## src/rtl/gray_counter_if.sv

```systemverilog
// Control and result signals of the Gray/binary up-down counter.
// master drives the controls; slave is the counter itself.
interface gray_counter_if #(
   parameter int WIDTH = 8
);
   logic             clr;
   logic             load;
   logic             load_gray;
   logic [WIDTH-1:0] din;
   logic             en;
   logic             up;
   logic [WIDTH-1:0] bin_q;
   logic [WIDTH-1:0] gray_q;
   logic             wrap;

   modport master (
      output clr, load, load_gray, din, en, up,
      input  bin_q, gray_q, wrap
   );

   modport slave (
      input  clr, load, load_gray, din, en, up,
      output bin_q, gray_q, wrap
   );
endinterface

```

## src/rtl/gray_counter.sv

```systemverilog
// Up/down counter with binary or Gray load.
// Outputs are the binary count, its Gray code and a wrap pulse, all registered.
module gray_counter #(
   parameter int WIDTH = 8
) (
   input logic         clk,
   input logic         rst_n,
   gray_counter_if.slave cnt_if
);

   localparam logic [WIDTH-1:0] ONE = {{(WIDTH-1){1'b0}}, 1'b1};

   logic [WIDTH-1:0] count_q, count_d;
   logic [WIDTH-1:0] gray_q, gray_d;
   logic [WIDTH-1:0] din_bin;
   logic             wrap_q, wrap_d;

   // Gray-to-binary: each binary bit is the XOR of all Gray bits at or above it
   always_comb begin
      din_bin = '0;
      for (int unsigned i = 0; i < WIDTH; i++) begin
         din_bin[i] = ^(cnt_if.din >> i);
      end
   end

   always_comb begin
      count_d = count_q;
      wrap_d  = 1'b0;
      if (cnt_if.clr) begin
         count_d = '0;
      end else if (cnt_if.load) begin
         count_d = cnt_if.load_gray ? din_bin : cnt_if.din;
      end else if (cnt_if.en) begin
         if (cnt_if.up) begin
            count_d = count_q + ONE;
            wrap_d  = &count_q;
         end else begin
            count_d = count_q - ONE;
            wrap_d  = ~|count_q;
         end
      end
      // Gray code is encoded from the next count so gray_q comes straight from a flop
      gray_d = count_d ^ (count_d >> 1);
   end

   always_ff @(posedge clk or negedge rst_n) begin
      if (!rst_n) begin
         count_q <= '0;
         gray_q  <= '0;
         wrap_q  <= 1'b0;
      end else begin
         count_q <= count_d;
         gray_q  <= gray_d;
         wrap_q  <= wrap_d;
      end
   end

   assign cnt_if.bin_q  = count_q;
   assign cnt_if.gray_q = gray_q;
   assign cnt_if.wrap   = wrap_q;

endmodule

```

## src/flat_wrapper.sv

```systemverilog
// flat-port wrapper written by rule: the top's interface ports become plain ports
module gray_counter_flat 
#(
   parameter int WIDTH = 8
)
  (clk, rst_n, cnt_if_clr, cnt_if_load, cnt_if_load_gray, cnt_if_din, cnt_if_en, cnt_if_up, cnt_if_bin_q, cnt_if_gray_q, cnt_if_wrap);
  gray_counter_if #(.WIDTH(WIDTH)) cnt_if_i ();
  input logic clk;
  input logic rst_n;
  input wire logic [$bits(cnt_if_i.clr)-1:0] cnt_if_clr;
  input wire logic [$bits(cnt_if_i.load)-1:0] cnt_if_load;
  input wire logic [$bits(cnt_if_i.load_gray)-1:0] cnt_if_load_gray;
  input wire logic [$bits(cnt_if_i.din)-1:0] cnt_if_din;
  input wire logic [$bits(cnt_if_i.en)-1:0] cnt_if_en;
  input wire logic [$bits(cnt_if_i.up)-1:0] cnt_if_up;
  output wire logic [$bits(cnt_if_i.bin_q)-1:0] cnt_if_bin_q;
  output wire logic [$bits(cnt_if_i.gray_q)-1:0] cnt_if_gray_q;
  output wire logic [$bits(cnt_if_i.wrap)-1:0] cnt_if_wrap;
  assign cnt_if_i.clr = cnt_if_clr;
  assign cnt_if_i.load = cnt_if_load;
  assign cnt_if_i.load_gray = cnt_if_load_gray;
  assign cnt_if_i.din = cnt_if_din;
  assign cnt_if_i.en = cnt_if_en;
  assign cnt_if_i.up = cnt_if_up;
  assign cnt_if_bin_q = cnt_if_i.bin_q;
  assign cnt_if_gray_q = cnt_if_i.gray_q;
  assign cnt_if_wrap = cnt_if_i.wrap;
  gray_counter #(.WIDTH(WIDTH)) u_core (.clk(clk), .rst_n(rst_n), .cnt_if(cnt_if_i));
endmodule
```

## config.mk

```make
export PLATFORM = asap7
export DESIGN_NAME = gray_counter_flat
export DESIGN_NICKNAME = d
export VERILOG_FILES = /design/src/rtl/gray_counter_if.sv /design/src/rtl/gray_counter.sv /design/src/flat_wrapper.sv
export SDC_FILE = /design/constraint.sdc
export NUM_CORES = 1
export LEC_CHECK = 0
export ABC_CLOCK_PERIOD_IN_PS = 760
export BUFFER_PORTS_ARGS = -buffer_cell BUFx2_ASAP7_75t_R
export CAP_MARGIN = 20
export CORE_MARGIN = 2.5
export CORE_UTILIZATION = 60
export CORNER = BC
export DETAILED_ROUTE_END_ITERATION = 10
export GPL_TIMING_DRIVEN = 0
export PLACE_DENSITY = 0.87
export SYNTH_ARGS = -nofsm -noshare
export SYNTH_HDL_FRONTEND = slang
export SYNTH_SLANG_ARGS = --single-unit
```

## constraint.sdc

```tcl
# times in ps, capacitances in fF
create_clock -name clk -period 760 [get_ports clk]
set_input_delay 114 -clock clk [delete_from_list [all_inputs] [get_ports clk]]
set_output_delay 114 -clock clk [all_outputs]
set_load 0.5 [all_outputs]
```

## Word-level counts from Yosys, hierarchy flattened

Cells that the tools add are included.

- Bits in registers: 17
- Input bits: 15
- Output and inout bits: 17
- Word-level logic and storage cells: 26

- Add/subtract/negate cells: 2
- Mux-type cells: 9
- Bitwise gates (word level): 1
- Reduce and logical (&&, ||, !) cells: 11

Operators with widths:

| cell | number |
|---|---|
| $reduce_xor A8 Y1 | 8 |
| $mux W8 | 5 |
| $add A8 B1 Y8 const B | 1 |
| $reduce_and A8 Y1 | 1 |
| $reduce_or A8 Y1 | 1 |
| $sub A8 B1 Y8 const B | 1 |
| $xor A8 B7 Y8 | 1 |
| $mux W1 | 4 |
| $logic_not A1 Y1 | 1 |

## Longest topological paths before layout

Gate-level depths: netlist (run 1).

- Depth in word-level cells: 6
- Depth in mapped cells: 9
- Mapped depth without buffers: 8

## Worst setup path before layout (run 1)

Ideal clock, no wire load.

- Path kind: input-to-reg
- Start: in cnt_if_din[5]
- End: reg u_core.gray_q[1], in the netlist u_core.cnt_if.gray_q[1]
- Arrival time: 285.3 ps
- Required time: 745.4 ps
- Path slack: 460.2 ps
- Stages on the path: 8
- Buffers on the path: 1
- Path through: BUFx3 > OR2x2 > AO21x1 > AO32x1 > AND4x1 > OR4x1 > XOR2x2 > AND2x4

- Longest elaborated chain between the ends: 5

Ends and longest elaborated chain:

| what | RTL line | RTL |
|---|---|---|
| start, declared | flat_wrapper.sv:13 | `input wire logic [$bits(cnt_if_i.din)-1:0] cnt_if_din;` |
| $reduce_xor A8 Y1 | gray_counter.sv:22 | `din_bin[i] = ^(cnt_if.din >> i);` |
| $mux W8 (*) | gray_counter.sv:32 | `count_d = cnt_if.load_gray ? din_bin : cnt_if.din;` |
| $mux W8 (*) | gray_counter.sv:31 | `end else if (cnt_if.load) begin` |
| $mux W8 (*) | gray_counter.sv:29 | `if (cnt_if.clr) begin` |
| $xor A8 B7 Y8 (*) | gray_counter.sv:43 | `gray_d = count_d ^ (count_d >> 1);` |
| named net u_core.gray_d[1] | gray_counter.sv:14 | `logic [WIDTH-1:0] gray_q, gray_d;` |
| end signal, assigned | gray_counter.sv:53 | `gray_q <= gray_d;` |
| end, declared | gray_counter.sv:14 |  |

Mark *: on every way through the listed nets, which the timed path passes. The rest lies on a longest branch.

## Final worst setup path (run 1)

- Start: in cnt_if_up
- End: reg u_core.gray_q[5], in the netlist u_core.cnt_if.gray_q[5]

- Longest elaborated chain between the ends: 5

Ends and longest elaborated chain:

| what | RTL line | RTL |
|---|---|---|
| start, declared | flat_wrapper.sv:15 | `input wire logic [$bits(cnt_if_i.up)-1:0] cnt_if_up;` |
| $mux W8 | gray_counter.sv:34 | `if (cnt_if.up) begin` |
| $mux W8 | gray_counter.sv:33 | `end else if (cnt_if.en) begin` |
| $mux W8 | gray_counter.sv:31 |  |
| $mux W8 | gray_counter.sv:29 |  |
| $xor A8 B7 Y8 | gray_counter.sv:43 |  |
| named net u_core.gray_d[5] | gray_counter.sv:14 |  |

The timed path passes the listed nets, and every way through them passes these cells.

==> results_dict.tcl, run 1 <==
set metrics [dict create \
    start_util_pct 65.89 \
    dieArea_um2 117.8 \
    cap_violations 0 \
    cts_hold_buf 0 \
    drc 0 \
    synth_top_area_share_pct 29.50 \
    grt_setup_unrepaired "no" \
    clock_path_buffers 2 \
    start_kind "primary input" \
    layout_common_cells "BUFx2, INVx1, DFFASRHQNx1, TIEHIx1, NOR2x1" \
    rr_startpoint "u_core.cnt_if.bin_q[1]" \
    io_pins 32 \
    clockRootBuffer "BUFx2" \
    routed_wl_um 422 \
    pre_cts_ws_ps 437.1 \
    fin_area_um2 24.67 \
    antenna_left 0 \
    power_leakage_nw 13.73 \
    nNetsFinal 228 \
    cts_setup_buffers 0 \
    dieWidth_um 10.85 \
    area_delta_synth_final_pct 20.00 \
    firstDrtPassIters 4 \
    max_freq_ghz 3.451 \
    yosysSeqAreaShare_pct 29.50 \
    fin_crit_sh_pct 38.12 \
    core_area_um2 31.20 \
    ir_drop_mv 2.012 \
    vias 1560 \
    crit_required_ps 780 \
    synth_area_um2 20.56 \
    dieHeight_um 10.85 \
    syn_inst 166 \
    clkSinkCount 16 \
    setup_ws_ps 470.3 \
    use_m3_pct 8.472 \
    grt-ovfl-total 0 \
    slew_violations 0 \
    m4_usage_pct 1.993 \
    worstSetupPathType "primary input to register" \
    postSynthAreaPerCell_um2 0.1238 \
    power.density_nw_per_um2 4073 \
    synthFlopType "DFFASRHQNx1" \
    cts_tree "built" \
    finalHoldViolCount 0 \
    routedWlPerCell_um 1.681 \
    status "complete, no violations" \
    hpwlAfterDp_um 363 \
    ctsHtreeMaxLevel 1 \
    viasPerCell 6.215 \
    placed_area_um2 24.28 \
    place.gp.congestion 0.4918 \
    tightest_slew_ps 58.46 \
    diodes 0 \
    startpoint "cnt_if_up" \
    end_kind "register" \
    cts_resized 0 \
    finalClockSkew_ps 1.968 \
    clk_latency_ps 32 \
    numCtsBuffers 3 \
    path_max_fanout 8 \
    grt_pass1_wl_um 665 \
    period_needed_ps 289.7 \
    num-fill-cells 160 \
    drt_iter0_drc 18 \
    global_route.usage.total_pct 4.177 \
    mostFrequentLayoutCell "BUFx2" \
    synthDistinctLibCells 31 \
    synth_warnings 1 \
    fin_tns_setup_ps 0 \
    clk_pin_slew_ps 21 \
    hold_start "u_core.cnt_if.bin_q[7]" \
    grt_max_degree 17 \
    grt_pass1_vias 1472 \
    async_flop_share_pct 100.0 \
    setup_viol 0 \
    relSlewSlack_pct 81.73 \
    ys_ff_latch 16 \
    synth_area_leaders "DFFASRHQNx1, XNOR2x2, INVx1, NOR2x1, AND2x2" \
    io_buffers 26 \
    hold_class "register to register" \
    total_power_uw 100.5 \
    m2_usage_pct 8.256 \
    final_layout_size_suffix_gt1_share_pct 39.81 \
    grt.busiest_layer "M3" \
    arrival_ps 309 \
    yosys.area.top_type "DFFASRHQNx1" \
    rows 20 \
]
[metrics by stage]
stage,util [%],hold slack [ps],instances
5_1_grt,79.07,73.07,251
4_1_cts,79.07,72.29,251
6_report,79.07,72.35,251
3_3_place_gp,77.80,71.84,247
2_1_floorplan,-,69.22,181
3_5_place_dp,77.80,72.04,247
[worst paths after layout]
kind                                            to  slack [ps]  cells after the start
min reg2reg                     u_core.cnt_if.wrap          72                      3
max                        u_core.cnt_if.gray_q[5]         470                      9
max in group asynchronous  u_core.cnt_if.gray_q[6]         664                      1
min in group asynchronous  u_core.cnt_if.gray_q[4]          84                      1
min                             u_core.cnt_if.wrap          72                      3
max reg2reg                u_core.cnt_if.gray_q[5]         496                      8
[cell families (layout without fill, tap and decap cells)]
| logic type | Yosys count | count (layout) | synth area share, % |
|---|---|---|---|
| flops | 16 | 16 | 29.50 |
| fa+ha+maj | 1 | 1 | 0.9929 |
| other cells | 1 | 16 | 0.2128 |
| compound gates | 30 | 30 | 16.17 |
| buf+inv | 36 | 66 | 9.220 |
| simple gates | 63 | 63 | 28.87 |
| xor+xnor | 19 | 19 | 15.04 |
[cell usage after synthesis, types with 4 or more instances]
cell type,number
INVx1,26
DFFASRHQNx1,16
NOR2x1,12
AND2x2,11
XNOR2x2,11
AO21x1,9
AND3x1,8
AND4x1,8
BUFx2,8
OA21x2,8
NAND2x1,6
XOR2x2,5
AND5x1,4
OR2x2,4
OR3x1,4
OR4x1,4
[worst max-delay path, stage by stage]
cell     delay (ps)
BUFx2            19
FAx1             25
AND2x2           25
AND3x1           18
OA21x2           16
XNOR2x2          25
AO21x1           24
XOR2x2           28
AND2x2           14
[registers in the layout, summed over array words and instances (netlist names)]
register	flops
u_core.cnt_if.gray_q	7
u_core.cnt_if.bin_q	8
u_core.cnt_if.wrap	1
[layer usage]
layer  vias up  wire length, um
M7           -                0
M1         619                -
M2         824              139
M6           0                0
M3         105              208
M4          12               58
M5           0               15
[report_power, final]
part           internal, mW  leakage, nW  total [mW]  switching, mW
logic                0.0265         11.7      0.0485         0.0219
clock network        0.0112        0.283      0.0214         0.0101
registers            0.0278         1.74      0.0306        0.00282
total                0.0656         13.7       0.100         0.0349
[final cells by class]
type / count / area, um2 / share of cell area, %
clock buffers: 4 / 0.3937 / 1.596
multi-input cells: 113 / 12.55 / 50.89
tie cells: 16 / 0.6998 / 2.837
well taps: 40 / 1.166 / 4.728
inverters: 26 / 1.137 / 4.610
repair buffers: 26 / 1.895 / 7.683
flip-flops and latches: 16 / 6.065 / 24.59
plain buffers: 10 / 0.7582 / 3.073
Power figures use the tool's default switching activity.
==> inputs of run 2 (changes only) <==
--- a/config.mk
+++ b/config.mk
@@ -5,15 +5,16 @@
 export SDC_FILE = /design/constraint.sdc
 export NUM_CORES = 1
 export LEC_CHECK = 0
-export ABC_CLOCK_PERIOD_IN_PS = 760
+export ABC_AREA = 1
+export ABC_CLOCK_PERIOD_IN_PS = 300
 export BUFFER_PORTS_ARGS = -buffer_cell BUFx2_ASAP7_75t_R
 export CAP_MARGIN = 20
 export CORE_MARGIN = 2.5
-export CORE_UTILIZATION = 60
+export CORE_UTILIZATION = 57
 export CORNER = BC
 export DETAILED_ROUTE_END_ITERATION = 10
 export GPL_TIMING_DRIVEN = 0
-export PLACE_DENSITY = 0.87
+export PLACE_DENSITY = 0.82
 export SYNTH_ARGS = -nofsm -noshare
 export SYNTH_HDL_FRONTEND = slang
 export SYNTH_SLANG_ARGS = --single-unit
==> constraint.sdc (replaced) <==
# times in ps, capacitances in fF
create_clock -name clk -period 300 [get_ports clk]
set_input_delay 45 -clock clk [delete_from_list [all_inputs] [get_ports clk]]
set_output_delay 45 -clock clk [all_outputs]
set_load 0.5 [all_outputs]
==> results_dict.tcl, run 2 <==
set metrics [dict create \
    yosysSeqAreaShare_pct 26.60 \
    cp-endpoint "u_core.cnt_if.gray_q[3]" \
    ctsHtreeMaxLevel 1 \
    final_layout_size_suffix_gt1_share_pct 35.65 \
    combPwrFrac_pct 54.3 \
    dieArea_um2 128.2 \
    p_switching_uw 117.2 \
    synth_most_common_cell "INVx1" \
    slew_violations 0 \
    firstDrtPassIters 2 \
    switching_share_pct 39.05 \
    wl_m4_um 66 \
    layout_common_cells "BUFx2, INVx1, NAND2x1, XOR2x2" \
    max_stage_delay_ps 67 \
    pwr-share-seq_pct 27.8 \
    final_core_util_pct 73.04 \
    grt_max_degree 17 \
    clock_path_buffers 2 \
    clk_latency_ps 32 \
    hold_class "primary input to async pin" \
    drt_iter0_drc 16 \
    synthFlopType "DFFASRHQNx1" \
    cts_resized 0 \
    mostFrequentLayoutCell "BUFx2" \
    crit_required_ps 320 \
    synthDistinctLibCells 26 \
    tightest_slew_ps 67.75 \
    arrival_ps 248 \
    antenna_left 0 \
    synth_area_leaders "DFFASRHQNx1, XOR2x2, AOI21x1, OAI21x1, NAND2x1" \
    reg2regPathDepth 7 \
    nNetsFinal 247 \
    whs_ps 15.14 \
    reg2reg_setup_slack_ps 71 \
    dieWidth_um 11.32 \
    start_kind "register" \
    rows 22 \
    power_frac_clock_pct 17.9 \
    synth_warnings 1 \
    m3RoutedLength_um 213 \
    routedWlPerCell_um 1.624 \
    power_leakage_nw 14.52 \
    largest_reg_flops 8 \
    cts_tree "built" \
    clk_pin_slew_ps 21 \
    setup_viol 0 \
    timing.rr.end "u_core.cnt_if.gray_q[3]" \
    finalHoldViolCount 0 \
    dieHeight_um 11.32 \
    numCtsBuffers 3 \
    io_buffers 28 \
    p_int_uw 182.9 \
    diodes 0 \
    synth_area_um2 22.80 \
    fin_crit_sh_pct 76.25 \
    ir_drop_mv 3.367 \
    start_util_pct 61.29 \
    power.density_nw_per_um2 11040 \
    place.gp.congestion 0.4996 \
    io_pins 32 \
    status "complete, no violations" \
    cts_setup_buffers 0 \
    startpoint "u_core.cnt_if.bin_q[1]" \
    hpwlAfterDp_um 393.2 \
    wl_m2_um 141 \
    end_kind "register" \
    max_freq_ghz 4.371 \
    global_route.usage.total_pct 4.360 \
    yosys.area.top_type "DFFASRHQNx1" \
    period_needed_ps 228.8 \
    cap_violations 0 \
    rr_startpoint "u_core.cnt_if.bin_q[1]" \
    cts_hold_buf 0 \
    worstSetupPathType "register to register" \
    async_flop_share_pct 100.0 \
    syn_inst 183 \
    relSlewSlack_pct 78.83 \
    finalClockSkew_ps 2.109 \
    fin_tns_setup_ps 0 \
    cpMostUsedCell "XOR2x2" \
    clkSinkCount 16 \
    area_delta_synth_final_pct 19.18 \
    crit_path_top_delay_cell "DFFASRHQNx1" \
    grt_setup_unrepaired "no" \
    num-fill-cells 197 \
    ys_ff_latch 16 \
    drc 0 \
    cp_cell_sequence "FAx1, AND2x2, AO21x1, XOR2x2, NAND2x1, AOI21x1, XOR2x2" \
    grt-ovfl-total 0 \
    grt_pass1_wl_um 731 \
    core_area_um2 37.21 \
    vias 1649 \
    synth_common_cells "INVx1, NAND2x1, XOR2x2" \
    routed_wl_um 445 \
    highest_layer "M5" \
    synth_top_area_share_pct 26.60 \
    clockRootBuffer "BUFx2" \
    path_max_fanout 6 \
    viasPerCell 6.018 \
    grt_pass1_vias 1583 \
    postSynthAreaPerCell_um2 0.1246 \
]
-- run 2: changes by cell type in the layout (fill, tap and decap cells not counted), moves of 4 or more --
cell,previous run,this run
AO21x1,9,14
OR4x1,4,0
OR2x2,4,0
OAI21x1,1,16
AND2x2,11,5
OR3x1,4,0
AOI21x1,2,16
XOR2x2,5,17
NAND2x1,6,21
INVx1,26,30
AND3x1,8,1
AND4x1,8,2
-- run 2: area by class of cell --
| type | count | area (um2) | area share [%] |
|---|---|---|---|
| buffer | 6 | 0.5540 | 2.039 |
| inverter | 32 | 1.429 | 5.258 |
| timing repair buffer | 28 | 2.041 | 7.511 |
| tap | 44 | 1.283 | 4.721 |
| multi-input combinational | 128 | 14.71 | 54.13 |
| sequential | 16 | 6.065 | 22.32 |
| tie | 16 | 0.6998 | 2.575 |
| clock buffer | 4 | 0.3937 | 1.448 |
-- run 2: kinds of logic (layout without fill, tap and decap cells) --
kind of cell | count (synthesis) | count (layout) | synth area share, %
and+or+nand+nor | 42 | 42 | 16.94
AOI/OAI and AO/OA | 58 | 58 | 27.56
DFF | 16 | 16 | 26.60
other | 1 | 16 | 0.1918
adders and majority gates | 1 | 1 | 0.8951
xor gates and xnor gates | 27 | 27 | 19.12
buffers and inverters | 38 | 70 | 8.696
-- run 2: per-stage QoR --
step | instances | area [um2] | setup WS, ps | power, mW
after CTS | 274 | 27.18 | 71.55 | 0.3021
final | 274 | 27.18 | 71.24 | 0.3000
after global routing | 274 | 27.18 | 64.53 | 0.3119
after global placement | 270 | 26.78 | 72.94 | 0.2472
after detailed placement | 270 | 26.78 | 71.52 | 0.2493
after floorplan | 198 | 23.46 | 84.92 | 0.2179
-- run 2: power by group through the flow --
stage	Sequential, mW	Clock (mW)	Combinational [mW]
finish	0.0835	0.0537	0.163
global route	0.0840	0.0571	0.171
CTS	0.0836	0.0544	0.164
detailed placement	0.0854	0	0.164
global placement	0.0852	0	0.162
floorplan	0.0838	0	0.134
-- run 2: worst min path at each step --
stage          start                      end  slack [ps]  cells after the start
6_report       rst_n  u_core.cnt_if.gray_q[0]          15                      1
2_1_floorplan  rst_n   u_core.cnt_if.bin_q[0]          28                      0
4_1_cts        rst_n  u_core.cnt_if.gray_q[0]          16                      1
3_3_place_gp   rst_n  u_core.cnt_if.gray_q[1]          50                      1
5_1_grt        rst_n  u_core.cnt_if.gray_q[0]          14                      1
3_5_place_dp   rst_n  u_core.cnt_if.gray_q[0]          51                      1
-- run 2: metal layers --
| metal | GRT usage, % | vias to the layer above |
|---|---|---|
| M7 | 0 | - |
| M1 | - | 652 |
| M3 | 8.600 | 111 |
| M5 | 1.239 | 0 |
| M2 | 8.980 | 868 |
| M6 | 0 | 0 |
| M4 | 2.363 | 18 |
-- run 2: critical path, delay by kind of cell (launching register included) --
| kind | cells | cell delay (ps) |
|---|---|---|
| xor gates and xnor gates | 2 | 53 |
| AOI/OAI and AO/OA | 2 | 29 |
| adders and majority gates | 1 | 35 |
| DFF | 1 | 67 |
| and+or+nand+nor | 2 | 31 |
